**config.mk**
```make
export PLATFORM = ihp-sg13g2
export DESIGN_NAME = pattern_stream_gen_flat
export DESIGN_NICKNAME = d
export VERILOG_FILES = /design/src/rtl/pattern_pkg.sv /design/src/rtl/pattern_stream_gen_if.sv /design/src/rtl/pattern_lfsr.sv /design/src/rtl/pattern_stream_gen.sv /design/src/flat_wrapper.sv
export SDC_FILE = /design/constraint.sdc
export NUM_CORES = 1
export LEC_CHECK = 0
export ABC_AREA = 1
export BUFFER_PORTS_ARGS = -buffer_cell sg13g2_buf_2
export CAP_MARGIN = 20
export CELL_PAD_IN_SITES_DETAIL_PLACEMENT = 1
export CELL_PAD_IN_SITES_GLOBAL_PLACEMENT = 1
export CORE_UTILIZATION = 45
export CTS_CLUSTER_DIAMETER = 120
export CTS_CLUSTER_SIZE = 8
export DETAILED_ROUTE_END_ITERATION = 12
export HOLD_SLACK_MARGIN = 0.15
export PLACE_DENSITY_LB_ADDON = 0.1
export SETUP_SLACK_MARGIN = 0.3
export SYNTH_ARGS = -nofsm -noshare
export SYNTH_HDL_FRONTEND = slang
export SYNTH_HIERARCHICAL = 1
export SYNTH_SLANG_ARGS = --single-unit
```
**constraint.sdc**
```tcl
create_clock -name clk_i -period 3.6 [get_ports clk_i]
set_clock_uncertainty 0.2 [all_clocks]
set_input_delay 0 -clock clk_i [delete_from_list [all_inputs] [get_ports clk_i]]
set_output_delay 0 -clock clk_i [all_outputs]
set_load 0.02 [all_outputs]
```
**src/rtl/pattern_pkg.sv**
```systemverilog
// ============================================================================
// pattern_pkg : shared constants and state encoding for the pattern stream
//               generator (pattern value, filler symbols, LFSR seed).
// Revision    : 1.0
// ============================================================================
`default_nettype none

package pattern_pkg;

    localparam int         PAT_LEN   = 6;
    localparam logic [5:0] PATTERN   = 6'b001101;
    localparam logic       B         = 1'b0;
    localparam logic       C         = 1'b1;
    localparam logic [6:0] LFSR_SEED = 7'h5A;

    typedef enum logic [3:0] {
        ST_IDLE = 4'b0001,
        ST_PAT  = 4'b0010,
        ST_GAP  = 4'b0100,
        ST_FIN  = 4'b1000
    } state_e;

    // Index 0 is the first bit on the wire, i.e. the MSB of PATTERN.
    function automatic logic pat_bit(input logic [2:0] idx);
        return PATTERN[3'(PAT_LEN - 1) - idx];
    endfunction

endpackage

`default_nettype wire

```
**src/rtl/pattern_stream_gen_if.sv**
```systemverilog
// ============================================================================
// pattern_stream_gen_if : burst control and valid/ready serial stream bundle
//                         between the pattern generator and its user.
// Revision              : 1.0
// ============================================================================
`default_nettype none

interface pattern_stream_gen_if #(
    parameter int FRAMES_W = 8,
    parameter int GAP_W    = 4
);
    logic                start_i;
    logic [FRAMES_W-1:0] num_frames_i;
    logic [GAP_W-1:0]    gap_i;
    logic                ready_i;
    logic                valid_o;
    logic                data_o;
    logic                busy_o;
    logic                done_o;
    logic [FRAMES_W-1:0] sent_count_o;

    modport slave (
        input  start_i, num_frames_i, gap_i, ready_i,
        output valid_o, data_o, busy_o, done_o, sent_count_o
    );

    modport master (
        output start_i, num_frames_i, gap_i, ready_i,
        input  valid_o, data_o, busy_o, done_o, sent_count_o
    );
endinterface

`default_nettype wire

```
**src/rtl/pattern_lfsr.sv**
```systemverilog
// ============================================================================
// pattern_lfsr : 7-bit maximal Fibonacci LFSR (x^7+x^6+1) used as filler
//                source. Exists only when PATTERN_GEN_LFSR_FILLER_EN is set.
// Revision     : 1.0
// ============================================================================
`default_nettype none

`ifdef PATTERN_GEN_LFSR_FILLER_EN
module pattern_lfsr
    import pattern_pkg::*;
(
    input  wire logic clk_i,
    input  wire logic rst_ni,
    input  wire logic i_en,
    output logic      o_bit
);
    logic [6:0] r_lfsr;

    always_ff @(posedge clk_i or negedge rst_ni) begin
        if (!rst_ni) begin
            r_lfsr <= LFSR_SEED;
        end else if (i_en) begin
            r_lfsr <= {r_lfsr[5:0], r_lfsr[6] ^ r_lfsr[5]};
        end
    end

    assign o_bit = r_lfsr[6];
endmodule
`endif

`default_nettype wire

```
**src/rtl/pattern_stream_gen.sv**
```systemverilog
// ============================================================================
// pattern_stream_gen : emits num_frames copies of 001101 separated by gap
//                      filler bits over a valid/ready serial stream.
//                      Filler is constant 1 unless PATTERN_GEN_LFSR_FILLER_EN
//                      selects the pattern_lfsr source.
// Revision           : 1.0
// ============================================================================
`default_nettype none

module pattern_stream_gen
    import pattern_pkg::*;
#(
    parameter int FRAMES_W = 8,
    parameter int GAP_W    = 4
) (
    input  wire logic               clk_i,
    input  wire logic               rst_ni,
    pattern_stream_gen_if.slave     bus
);
    state_e              r_state;
    state_e              w_state_nxt;
    logic [2:0]          r_idx;
    logic [GAP_W-1:0]    r_gap_cnt;
    logic [FRAMES_W-1:0] r_frames;
    logic [GAP_W-1:0]    r_gap;
    logic [FRAMES_W-1:0] r_sent;

    logic w_valid;
    logic w_xfer;
    logic w_pat_end;
    logic w_gap_end;
    logic w_last_frame;
    logic w_filler;

    assign w_valid      = (r_state == ST_PAT) || (r_state == ST_GAP);
    assign w_xfer       = w_valid && bus.ready_i;
    assign w_pat_end    = (r_idx == 3'(PAT_LEN - 1));
    assign w_gap_end    = (r_gap_cnt == (r_gap - GAP_W'(1)));
    // Evaluated before the increment, so the pattern now finishing is the last.
    assign w_last_frame = ((r_sent + FRAMES_W'(1)) == r_frames);

    always_ff @(posedge clk_i or negedge rst_ni) begin
        if (!rst_ni) begin
            r_state <= ST_IDLE;
        end else begin
            r_state <= w_state_nxt;
        end
    end

    always_comb begin
        w_state_nxt = r_state;
        case (r_state)
            ST_IDLE: begin
                if (bus.start_i) begin
                    w_state_nxt = (bus.num_frames_i == '0) ? ST_FIN : ST_PAT;
                end
            end
            ST_PAT: begin
                if (w_xfer && w_pat_end) begin
                    if (w_last_frame)       w_state_nxt = ST_FIN;
                    else if (r_gap != '0)   w_state_nxt = ST_GAP;
                    else                    w_state_nxt = ST_PAT;
                end
            end
            ST_GAP: begin
                if (w_xfer && w_gap_end) begin
                    w_state_nxt = ST_PAT;
                end
            end
            ST_FIN:  w_state_nxt = ST_IDLE;
            default: w_state_nxt = ST_IDLE;
        endcase
    end

    always_ff @(posedge clk_i or negedge rst_ni) begin
        if (!rst_ni) begin
            r_idx     <= '0;
            r_gap_cnt <= '0;
            r_frames  <= '0;
            r_gap     <= '0;
            r_sent    <= '0;
        end else if ((r_state == ST_IDLE) && bus.start_i) begin
            r_idx     <= '0;
            r_gap_cnt <= '0;
            r_frames  <= bus.num_frames_i;
            r_gap     <= bus.gap_i;
            r_sent    <= '0;
        end else if ((r_state == ST_PAT) && w_xfer) begin
            if (w_pat_end) begin
                r_idx  <= '0;
                r_sent <= r_sent + FRAMES_W'(1);
            end else begin
                r_idx  <= r_idx + 3'd1;
            end
        end else if ((r_state == ST_GAP) && w_xfer) begin
            r_gap_cnt <= w_gap_end ? '0 : (r_gap_cnt + GAP_W'(1));
        end
    end

`ifdef PATTERN_GEN_LFSR_FILLER_EN
    pattern_lfsr u_lfsr (
        .clk_i  (clk_i),
        .rst_ni (rst_ni),
        .i_en   ((r_state == ST_GAP) && w_xfer),
        .o_bit  (w_filler)
    );
`else
    assign w_filler = C;
`endif

    assign bus.valid_o      = w_valid;
    assign bus.data_o       = (r_state == ST_PAT) ? pat_bit(r_idx) :
                              (r_state == ST_GAP) ? w_filler       : B;
    assign bus.busy_o       = (r_state != ST_IDLE);
    assign bus.done_o       = (r_state == ST_FIN);
    assign bus.sent_count_o = r_sent;

endmodule

`default_nettype wire

```
**src/flat_wrapper.sv**
```systemverilog
// flat-port wrapper written by rule: the top's interface ports become plain ports
module pattern_stream_gen_flat import pattern_pkg::*;
#(
    parameter int FRAMES_W = 8,
    parameter int GAP_W    = 4
)
  (clk_i, rst_ni, bus_start_i, bus_num_frames_i, bus_gap_i, bus_ready_i, bus_valid_o, bus_data_o, bus_busy_o, bus_done_o, bus_sent_count_o);
  pattern_stream_gen_if #(.FRAMES_W(FRAMES_W), .GAP_W(GAP_W)) bus_i ();
  input  wire logic clk_i;
  input  wire logic rst_ni;
  input wire logic [$bits(bus_i.start_i)-1:0] bus_start_i;
  input wire logic [$bits(bus_i.num_frames_i)-1:0] bus_num_frames_i;
  input wire logic [$bits(bus_i.gap_i)-1:0] bus_gap_i;
  input wire logic [$bits(bus_i.ready_i)-1:0] bus_ready_i;
  output wire logic [$bits(bus_i.valid_o)-1:0] bus_valid_o;
  output wire logic [$bits(bus_i.data_o)-1:0] bus_data_o;
  output wire logic [$bits(bus_i.busy_o)-1:0] bus_busy_o;
  output wire logic [$bits(bus_i.done_o)-1:0] bus_done_o;
  output wire logic [$bits(bus_i.sent_count_o)-1:0] bus_sent_count_o;
  assign bus_i.start_i = bus_start_i;
  assign bus_i.num_frames_i = bus_num_frames_i;
  assign bus_i.gap_i = bus_gap_i;
  assign bus_i.ready_i = bus_ready_i;
  assign bus_valid_o = bus_i.valid_o;
  assign bus_data_o = bus_i.data_o;
  assign bus_busy_o = bus_i.busy_o;
  assign bus_done_o = bus_i.done_o;
  assign bus_sent_count_o = bus_i.sent_count_o;
  pattern_stream_gen #(.FRAMES_W(FRAMES_W), .GAP_W(GAP_W)) u_core (.clk_i(clk_i), .rst_ni(rst_ni), .bus(bus_i));
endmodule
```
* Yosys cells after proc, flatten, opt, wreduce, memory -nomap -nowiden
Memory sizes are Yosys's and may differ from the RTL's.
Index checks and enable logic that the tools add are counted.
** Storage, ports and cells
- Register bits :: 31
- Latch bits :: 0
- Memory bits (writable) :: 0
- ROM bits :: 8
- Output and inout port bits :: 12
- Memories :: 1
** Cells by class
- Add/subtract/negate cells :: 5
- Multipliers :: 0
- Div/mod/pow operators :: 0
- Magnitude comparators :: 1
- Equality and inequality tests :: 12
- Shift-type cells :: 0
- Multiplexer cells :: 20
- Bitwise logic cells :: 0
- Reductions and logical operators :: 15
** Memories
- (name not given) :: depth 8, bits a word 1, read ports 1, clocked after memory_dff 0, wr ports 0, RTL line pattern_pkg.sv:25 : return PATTERN[3'(PAT_LEN - 1) - idx];
** Operator list (number)
- 2-to-1 mux 4 bit :: 9
- 2-to-1 mux 8 bit :: 3
- 2-to-1 mux 3 bit :: 4
- case mux 4 bit (3 select lines) :: 1
- adder 8 x 1 -> 8 bit (second input constant) :: 1
- == test 8 bit :: 1
- zero test 8 bit :: 1
- logical AND 1 bit :: 6
- != test 2 bit (second input constant) :: 3
- nonzero test 2 bit :: 3
- adder 4 x 1 -> 4 bit (second input constant) :: 1
- == test 4 x 1 -> 1 bit (second input constant) :: 1
- == test 4 x 2 -> 1 bit (second input constant) :: 1
- == test 4 x 3 -> 1 bit (second input constant) :: 1
- == test 4 bit :: 1
- == test 4 bit (second input constant) :: 1
- < comparator 3 x 4 -> 1 bit (second input constant) :: 1
- != test 4 x 1 -> 1 bit (second input constant) :: 1
- AND reduction 2 bit :: 2
- nonzero test 4 bit :: 1
- subtractor 4 x 1 -> 4 bit (second input constant) :: 1
- adder 3 x 1 -> 3 bit (second input constant) :: 1
- == test 3 bit (second input constant) :: 1
- 2-to-1 mux 1 bit :: 3
- 4 further kinds :: 4

* Longest topological paths before layout
Gate-level depths: netlist of run 1.
- Depth after elaboration :: 7
- Gate-level depth with buffers :: 14
- Mapped depth without buffers :: 13

* Worst setup path after synthesis of run 1
No wires, ideal clock.
- Path kind :: register to register
- Start :: reg u_core.r_sent[0] (netlist: u_core/bus.sent_count_o[0])
- End :: reg u_core.r_state[1]
- Library setup time :: 0.124 ns
- Arrival time :: 1.133 ns
- Setup slack :: 2.144 ns
- Cell stages (with the launch flop) :: 12
- Period minus slack after synthesis :: 1.456 ns
- Cells stage by stage :: dfrbpq_1 -> buf_8 -> nand3_1 -> nor2_2 -> nand3_1 -> nand3b_1 -> nand2_2 -> nand2_2 -> nand2_1 -> nand2_2 -> nand2_1 -> a21oi_1
** Between the ends
- Word-level cells in the longest chain between the ends :: 5
** Ends and longest elaborated chain
- from (decl) :: RTL line pattern_stream_gen.sv:26 : logic [FRAMES_W-1:0] r_sent;
- from (signal assigned) :: RTL line pattern_stream_gen.sv:91 : r_sent <= r_sent + FRAMES_W'(1);
- adder 8 x 1 -> 8 bit :: RTL line pattern_stream_gen.sv:40 : assign w_last_frame = ((r_sent + FRAMES_W'(1)) == r_frames);
- == test 8 bit :: RTL line pattern_stream_gen.sv:40
- 2-to-1 mux 4 bit :: RTL line pattern_stream_gen.sv:60 : if (w_last_frame) w_state_nxt = ST_FIN;
- 2-to-1 mux 4 bit :: RTL line pattern_stream_gen.sv:59 : if (w_xfer && w_pat_end) begin
- case mux 4 bit (3 select lines) :: RTL line pattern_stream_gen.sv:52 : case (r_state)
- to (signal assigned) :: RTL line pattern_stream_gen.sv:46 : r_state <= w_state_nxt;
- to (decl) :: RTL line pattern_stream_gen.sv:20 : state_e r_state;
No other way between the ends. The select of a mux whose other input is x is not followed.
A chain may end at the register's enable or synchronous reset.

* Worst setup path in the final report of run 1
- Start :: reg u_core.r_state[2]
- End :: reg u_core.r_frames[2]
** Between the ends
- Word-level cells in the longest chain between the ends :: 2
** Ends and longest elaborated chain
- == test 4 x 1 -> 1 bit :: RTL line pattern_stream_gen.sv:82 : end else if ((r_state == ST_IDLE) && bus.start_i) begin
- logical AND 1 bit :: RTL line pattern_stream_gen.sv:82
- to (signal assigned) :: RTL line pattern_stream_gen.sv:85 : r_frames <= bus.num_frames_i;
- to (decl) :: RTL line pattern_stream_gen.sv:24 : logic [FRAMES_W-1:0] r_frames;
No other way between the ends.

==> impl_metrics.py, run 1 <==
metrics = {
    "placed_design": {
        "gp_congestion": 0.453,
        "hpwl_um": 4660,
        "placed_area_sq_um": 3410,
        "port_buffers": 27,
    },
    "detailed_routing": {
        "first_pass_iters": 4,
        "first_iter_violations": 77,
        "ant_nets": 0,
        "vias": 1859,
        "drc": 0,
        "viasPerCell": 5.86,
        "wirelength_um": 8130,
        "wl_per_cell_um": 25.6,
    },
    "floorplanning": {
        "core_area_sq_um": 6590,
        "ios": 28,
        "taps": 0,
        "fp.dieArea_sq_um": 14100,
        "fp.dieH_um": 119,
        "start_util_pct": 47.8,
        "die-width_um": 119,
        "rows": 21,
    },
    "sta": {
        "finalSetupViolCount": 0,
        "holdWs_ps": 154,
        "drv_fanout": 0,
        "rsz0062_at_grt": "no",
        "maxSlewHeadroom_pct": 86.3,
        "hold_violations": 0,
        "drv_slew": 0,
        "worst_pin_slew_ps": 343,
        "fmax_ghz": 0.410,
        "post-route-min-period_ps": 2440,
        "setup_tns_ps": 0,
        "post-route-period-util_pct": 67.8,
    },
    "power_and_ir_drop": {
        "ir_drop_mv": 4.51,
        "powerDensity_nw_per_um2": 300,
        "p_leak_nw": 135,
    },
    "clock_tree": {
        "root_buffer": "buf_4",
        "path_clk_slew_ps": 50,
        "cts_max_path_buffers": 2,
        "clk_latency_ps": 230,
        "cts_sinks": 31,
        "post_cts_resized": 0,
        "cts_inserted_buffers": 9,
        "h-tree-depth": 3,
        "tritoncts": "built",
    },
    "global_route": {
        "grt_pass1_vias": 1965,
        "track_usage_pct": 8.49,
        "grt_max_degree": 9,
        "antenna_found_initial": 0,
        "grt_pass1_wl_um": 13100,
        "overflow": 0,
    },
    "job": {
        "cap_violations": 0,
    },
    "cells_and_area": {
        "antenna_cells": 0,
        "fillCellCount": 436,
        "seqCellArea_sq_um": 1520,
        "fin_util_pct": 67.2,
        "areaGrowthSynthToFinish_pct": 40.6,
        "multi_input_area_sq_um": 1430,
        "fin_area_sq_um": 4430,
        "layout-drive-gt1-share_pct": 13.2,
        "final_nets": 334,
    },
    "synthesis": {
        "yosysTopAreaCellShare_pct": 48.2,
        "yosysTopAreaCell": "dfrbpq_1",
        "netlist_area_sq_um": 3150,
        "synth-seq-cells": 31,
        "synthCells": 221,
        "avgSynthCellArea_sq_um": 14.3,
        "syn-num-nets": 237,
        "synth_cell_type_count": 22,
        "synth.area.top_cells": "dfrbpq_1 48%, nand2_1 12%, inv_1 5.2%",
        "synth_seq_area_share_pct": 48.2,
        "synth_warnings": 4,
    },
    "outcome": {
        "outcome": "completed",
    },
    "worst_setup_path": {
        "critPathMaxFanout": 8,
        "critPathLaunchType": "flop",
        "cp.required_ps": 3510,
        "worstPathArrival_ps": 2350,
        "endpoint_kind": "flop",
        "criticalPathCategory": "flop to flop",
    },
    "min_path": {
        "worstHoldPathType": "flop to flop",
    },
}
critical path, cell delays in order (launching register included):
cell           delay (ps)
dfrbpq_1              200
nor2_1                120
nand3_1               240
nor2_1                350
buf_1                 270
nand2_1               100
dlygate4sd3_1         410
o21ai_1                40
dlygate4sd3_1         400
registers in the layout, summed over array words and instances, names as in the netlist:
name / cells
u_core/r_gap_cnt: 4
u_core/bus.sent_count_o: 8
u_core/r_state: 4
u_core/r_idx: 3
u_core/r_gap: 4
u_core/r_frames: 8
synth_stat cells, drive strengths merged:
master	number
o21ai	18
inv	30
a21o	1
nand3	15
nor2	21
dfrbpq	31
mux2	7
buf	3
a21oi	7
xnor2	5
nand2	57
nor3	4
nand3b	2
a22oi	2
nand4	4
and2	1
xor2	1
nand2b	9
nor4	3
kinds of logic (layout without fill, tap and decap cells):
family                    after synthesis  count (layout)  synth area share, %
DFF                                    31              31                 48.2
xor gates and xnor gates                6               6                 2.76
and+or+nand+nor                       116             116                 30.2
buffers and inverters                  33             129                 6.51
muxes                                   7               7                 4.03
AOI/OAI and AO/OA                      28              28                 8.29
where the power goes:
group	internal [mW]	switching [mW]	total, mW
clock	0.0921	0.0889	0.181
sequential	0.627	0.0534	0.680
combinational	0.252	0.216	0.468
total	0.971	0.358	1.33
routing by layer:
layer	global-route usage [%]	part of all wire, %	up-vias	wire length [um]
Metal5	0	0.41	-	33
Metal2	24.3	60	883	4860
Metal4	0.472	3.4	3	275
Metal1	-	-	930	-
Metal3	10.9	36	43	2960
per-stage QoR:
| stage | worst slack [ps] | power, mW | instances |
|---|---|---|---|
| after detailed placement | 1940 | 0.996 | 253 |
| final | 1160 | 1.33 | 317 |
| after global routing | 979 | 1.41 | 317 |
| after global placement | 1920 | 0.984 | 253 |
| after CTS | 1330 | 1.30 | 317 |
| after floorplan | 2140 | 0.913 | 221 |
cell type report:
type | count | share of cell area (%)
clock buffers | 9 | 2.95
clock inverters | 1 | 0.123
inverters | 30 | 3.69
multi-input cells | 157 | 32.2
flip-flops and latches | 31 | 34.3
repair buffers | 89 | 26.7
path summary, 6_finish.rpt:
kind                                               to           startpoint  cells past startpoint  slack, ps
max                                u_core/r_frames[2]    u_core/r_state[2]                      8       1160
min in group asynchronous             u_core/r_idx[2]               rst_ni                      3        510
min reg2reg                       u_core/r_gap_cnt[3]  u_core/r_gap_cnt[2]                      2        150
max reg2reg                        u_core/r_frames[2]    u_core/r_state[2]                      8       1160
min                               u_core/r_gap_cnt[3]  u_core/r_gap_cnt[2]                      2        150
max in group asynchronous  u_core/bus.sent_count_o[5]               rst_ni                      5       2160
repair_timing:
item	CTS	global route
setup buffers	0	0
hold buffers	54	0
hold endpoints to repair	45	0
layout by cell type (no fill, tap or decap):
cell and count:
dlygate4sd3_1 54, nand2_1 53, inv_1 31, dfrbpq_1 31
buf_2 27, nor2_1 19, o21ai_1 18, nand3_1 15
buf_4 9, nand2b_1 9, buf_1 8, a21oi_1 7
mux2_1 7, xnor2_1 5, nand4_1 4, nor3_1 4
nand2_2 4, nor4_1 3, nor2_2 2, nand3b_1 2
a22oi_1 2, xor2_1 1, and2_1 1, a21o_1 1
Power figures use the tool's default switching activity.
==> run 2, diff against run 1 <==
Settings changed: CORE_UTILIZATION 45 to 44.
Clock period 3.6 ns to 2.3 ns, I/O delays scaled along.
==> impl_metrics.py, run 2 (synthesis results as in run 1) <==
metrics = {
    "cells_and_area": {
        "fin_area_sq_um": 4370,
        "antenna_cells": 0,
        "fillCellCount": 495,
        "final_common_cell": "nand2_1",
        "multi_input_area_sq_um": 1430,
        "seqCellArea_sq_um": 1520,
        "areaGrowthSynthToFinish_pct": 38.7,
        "final_nets": 332,
        "layout-drive-gt1-share_pct": 14.0,
        "layout_common_cells": "53 x nand2_1, 48 x dlygate4sd3_1, 31 x inv_1, 31 x dfrbpq_1, 27 x buf_2",
        "fin_cells": 315,
    },
    "worst_setup_path": {
        "timing.rr.end": "u_core/r_frames[4]",
        "r2r-start": "u_core/r_state[2]",
        "path_buf_inv": 3,
        "criticalPathCategory": "flop to flop",
        "r2r_setup_slack_ps": 450,
        "crit_family": "buffers and inverters",
        "cp.required_ps": 2190,
        "critPathLaunchType": "flop",
        "worstPathArrival_ps": 1730,
        "reg2reg_depth": 8,
        "critPathMaxFanout": 8,
        "worst_path_largest_cell_delay_ps": 400,
        "endpoint_kind": "flop",
        "worst_path_max_delay_cell": "dlygate4sd3_1",
        "cp_cell_sequence": "nor2_1 -> nand3_1 -> buf_4 -> nor2_2 -> buf_1 -> nand2_1 -> dlygate4sd3_1 -> o21ai_1",
    },
    "placed_design": {
        "post-place-ws_ps": 539,
        "port_buffers": 27,
        "dp_cells": 253,
        "hpwl_um": 4500,
        "placed_area_sq_um": 3410,
        "gp_congestion": 0.452,
    },
    "sta": {
        "rsz0062_at_grt": "no",
        "post-route-min-period_ps": 1850,
        "maxSlewHeadroom_pct": 87.0,
        "fmax_ghz": 0.542,
        "post-route-period-util_pct": 80.3,
        "finalSetupViolCount": 0,
        "drv_fanout": 0,
        "hold_violations": 0,
        "setup_tns_ps": 0,
        "worst_pin_slew_ps": 327,
        "drv_slew": 0,
        "fin_ws_ps": 453,
    },
    "clock_tree": {
        "root_buffer": "buf_4",
        "clk_latency_ps": 220,
        "h-tree-depth": 3,
        "cts_inserted_buffers": 9,
        "path_clk_slew_ps": 40,
        "tritoncts": "built",
        "cts_max_path_buffers": 2,
        "cts_sinks": 31,
    },
    "global_route": {
        "track_usage_pct": 7.43,
        "overflow": 0,
        "grt_pass1_wl_um": 11600,
        "grt_pass1_vias": 1809,
        "grt_max_degree": 9,
        "antenna_found_initial": 0,
    },
    "outcome": {
        "outcome": "completed",
    },
    "floorplanning": {
        "rows": 22,
        "taps": 0,
        "fp.dieH_um": 120,
        "die-width_um": 120,
        "ios": 28,
        "core_area_sq_um": 6990,
        "start_util_pct": 45.1,
        "fp.dieArea_sq_um": 14300,
    },
    "detailed_routing": {
        "wirelength_um": 7230,
        "viasPerCell": 5.56,
        "first_iter_violations": 56,
        "wl_metal2_um": 4410,
        "vias": 1751,
        "wl_per_cell_um": 22.9,
        "ant_nets": 0,
        "first_pass_iters": 4,
        "wl_metal3_um": 2650,
        "wl_metal4_um": 158,
        "drc": 0,
    },
    "min_path": {
        "worstHoldPathType": "flop to flop",
        "worstHoldStart": "u_core/r_gap[1]",
        "min_to": "u_core/r_gap[1]",
        "hold_depth": 1,
    },
    "power_and_ir_drop": {
        "p_leak_nw": 157,
        "powerDensity_nw_per_um2": 464,
        "ir_drop_mv": 4.01,
    },
    "job": {
        "cap_violations": 0,
    },
}
run 2: cell count changes in the layout (fill, tap and decap cells not counted), sizes merged:
cell / previous run / this run
dlygate4sd3: 54 / 48
buf: 44 / 48
run 2: final cells by class:
class,count,share of cell area [%]
multi-input combinational,157,32.7
clock buffer,9,2.99
sequential,31,34.7
inverter,30,3.73
clock inverter,1,0.124
timing repair buffer,87,25.7
run 2: worst max path at each step:
stage	depth (start not counted)	slack, ps	startpoint	end
floorplan	11	840	u_core/bus.sent_count_o[0]	u_core/r_state[1]
global placement	7	560	u_core/r_state[2]	u_core/bus.sent_count_o[1]
detailed placement	7	540	u_core/r_state[2]	u_core/bus.sent_count_o[2]
CTS	7	320	u_core/r_state[2]	u_core/r_gap_cnt[1]
global route	9	330	u_core/r_gap[0]	u_core/r_gap_cnt[1]
finish	8	450	u_core/r_state[2]	u_core/r_frames[4]
run 2: worst reg2reg max path, delay by kind of cell, from the launching register on:
family                 cells  stage delay (ps)
buffers and inverters      3              710
and+or+nand+nor            4              540
DFF                        1              210
AOI/OAI and AO/OA          1               50
run 2: timing repair:
action	in CTS	in global routing
setup buffers	0	4
hold endpoints to repair	54	0
setup endpoints to repair	0	3
hold buffers	48	0
gates resized for setup	0	1
run 2: power breakdown:
group | internal (mW) | switching [mW] | total (mW)
combinational | 0.370 | 0.324 | 0.693
sequential | 0.981 | 0.0763 | 1.06
clock | 0.144 | 0.132 | 0.276
total | 1.49 | 0.532 | 2.03
run 2: per-stage QoR:
stage | hold WS (ps) | util, % | total power [mW]
global placement | -25.5 | 48.9 | 1.55
CTS | 151 | 62.0 | 1.98
detailed placement | -24.6 | 48.9 | 1.56
finish | 150 | 62.6 | 2.03
floorplan | -103 | - | 1.43
global route | 159 | 62.6 | 2.15
run 2: layer usage:
layer | track usage (%) | share of wire [%] | vias to the layer above
Metal4 | 0 | 2.2 | 0
Metal1 | - | - | 928
Metal2 | 21.9 | 61 | 797
Metal3 | 9.40 | 37 | 26
Metal5 | 0 | 0 | -
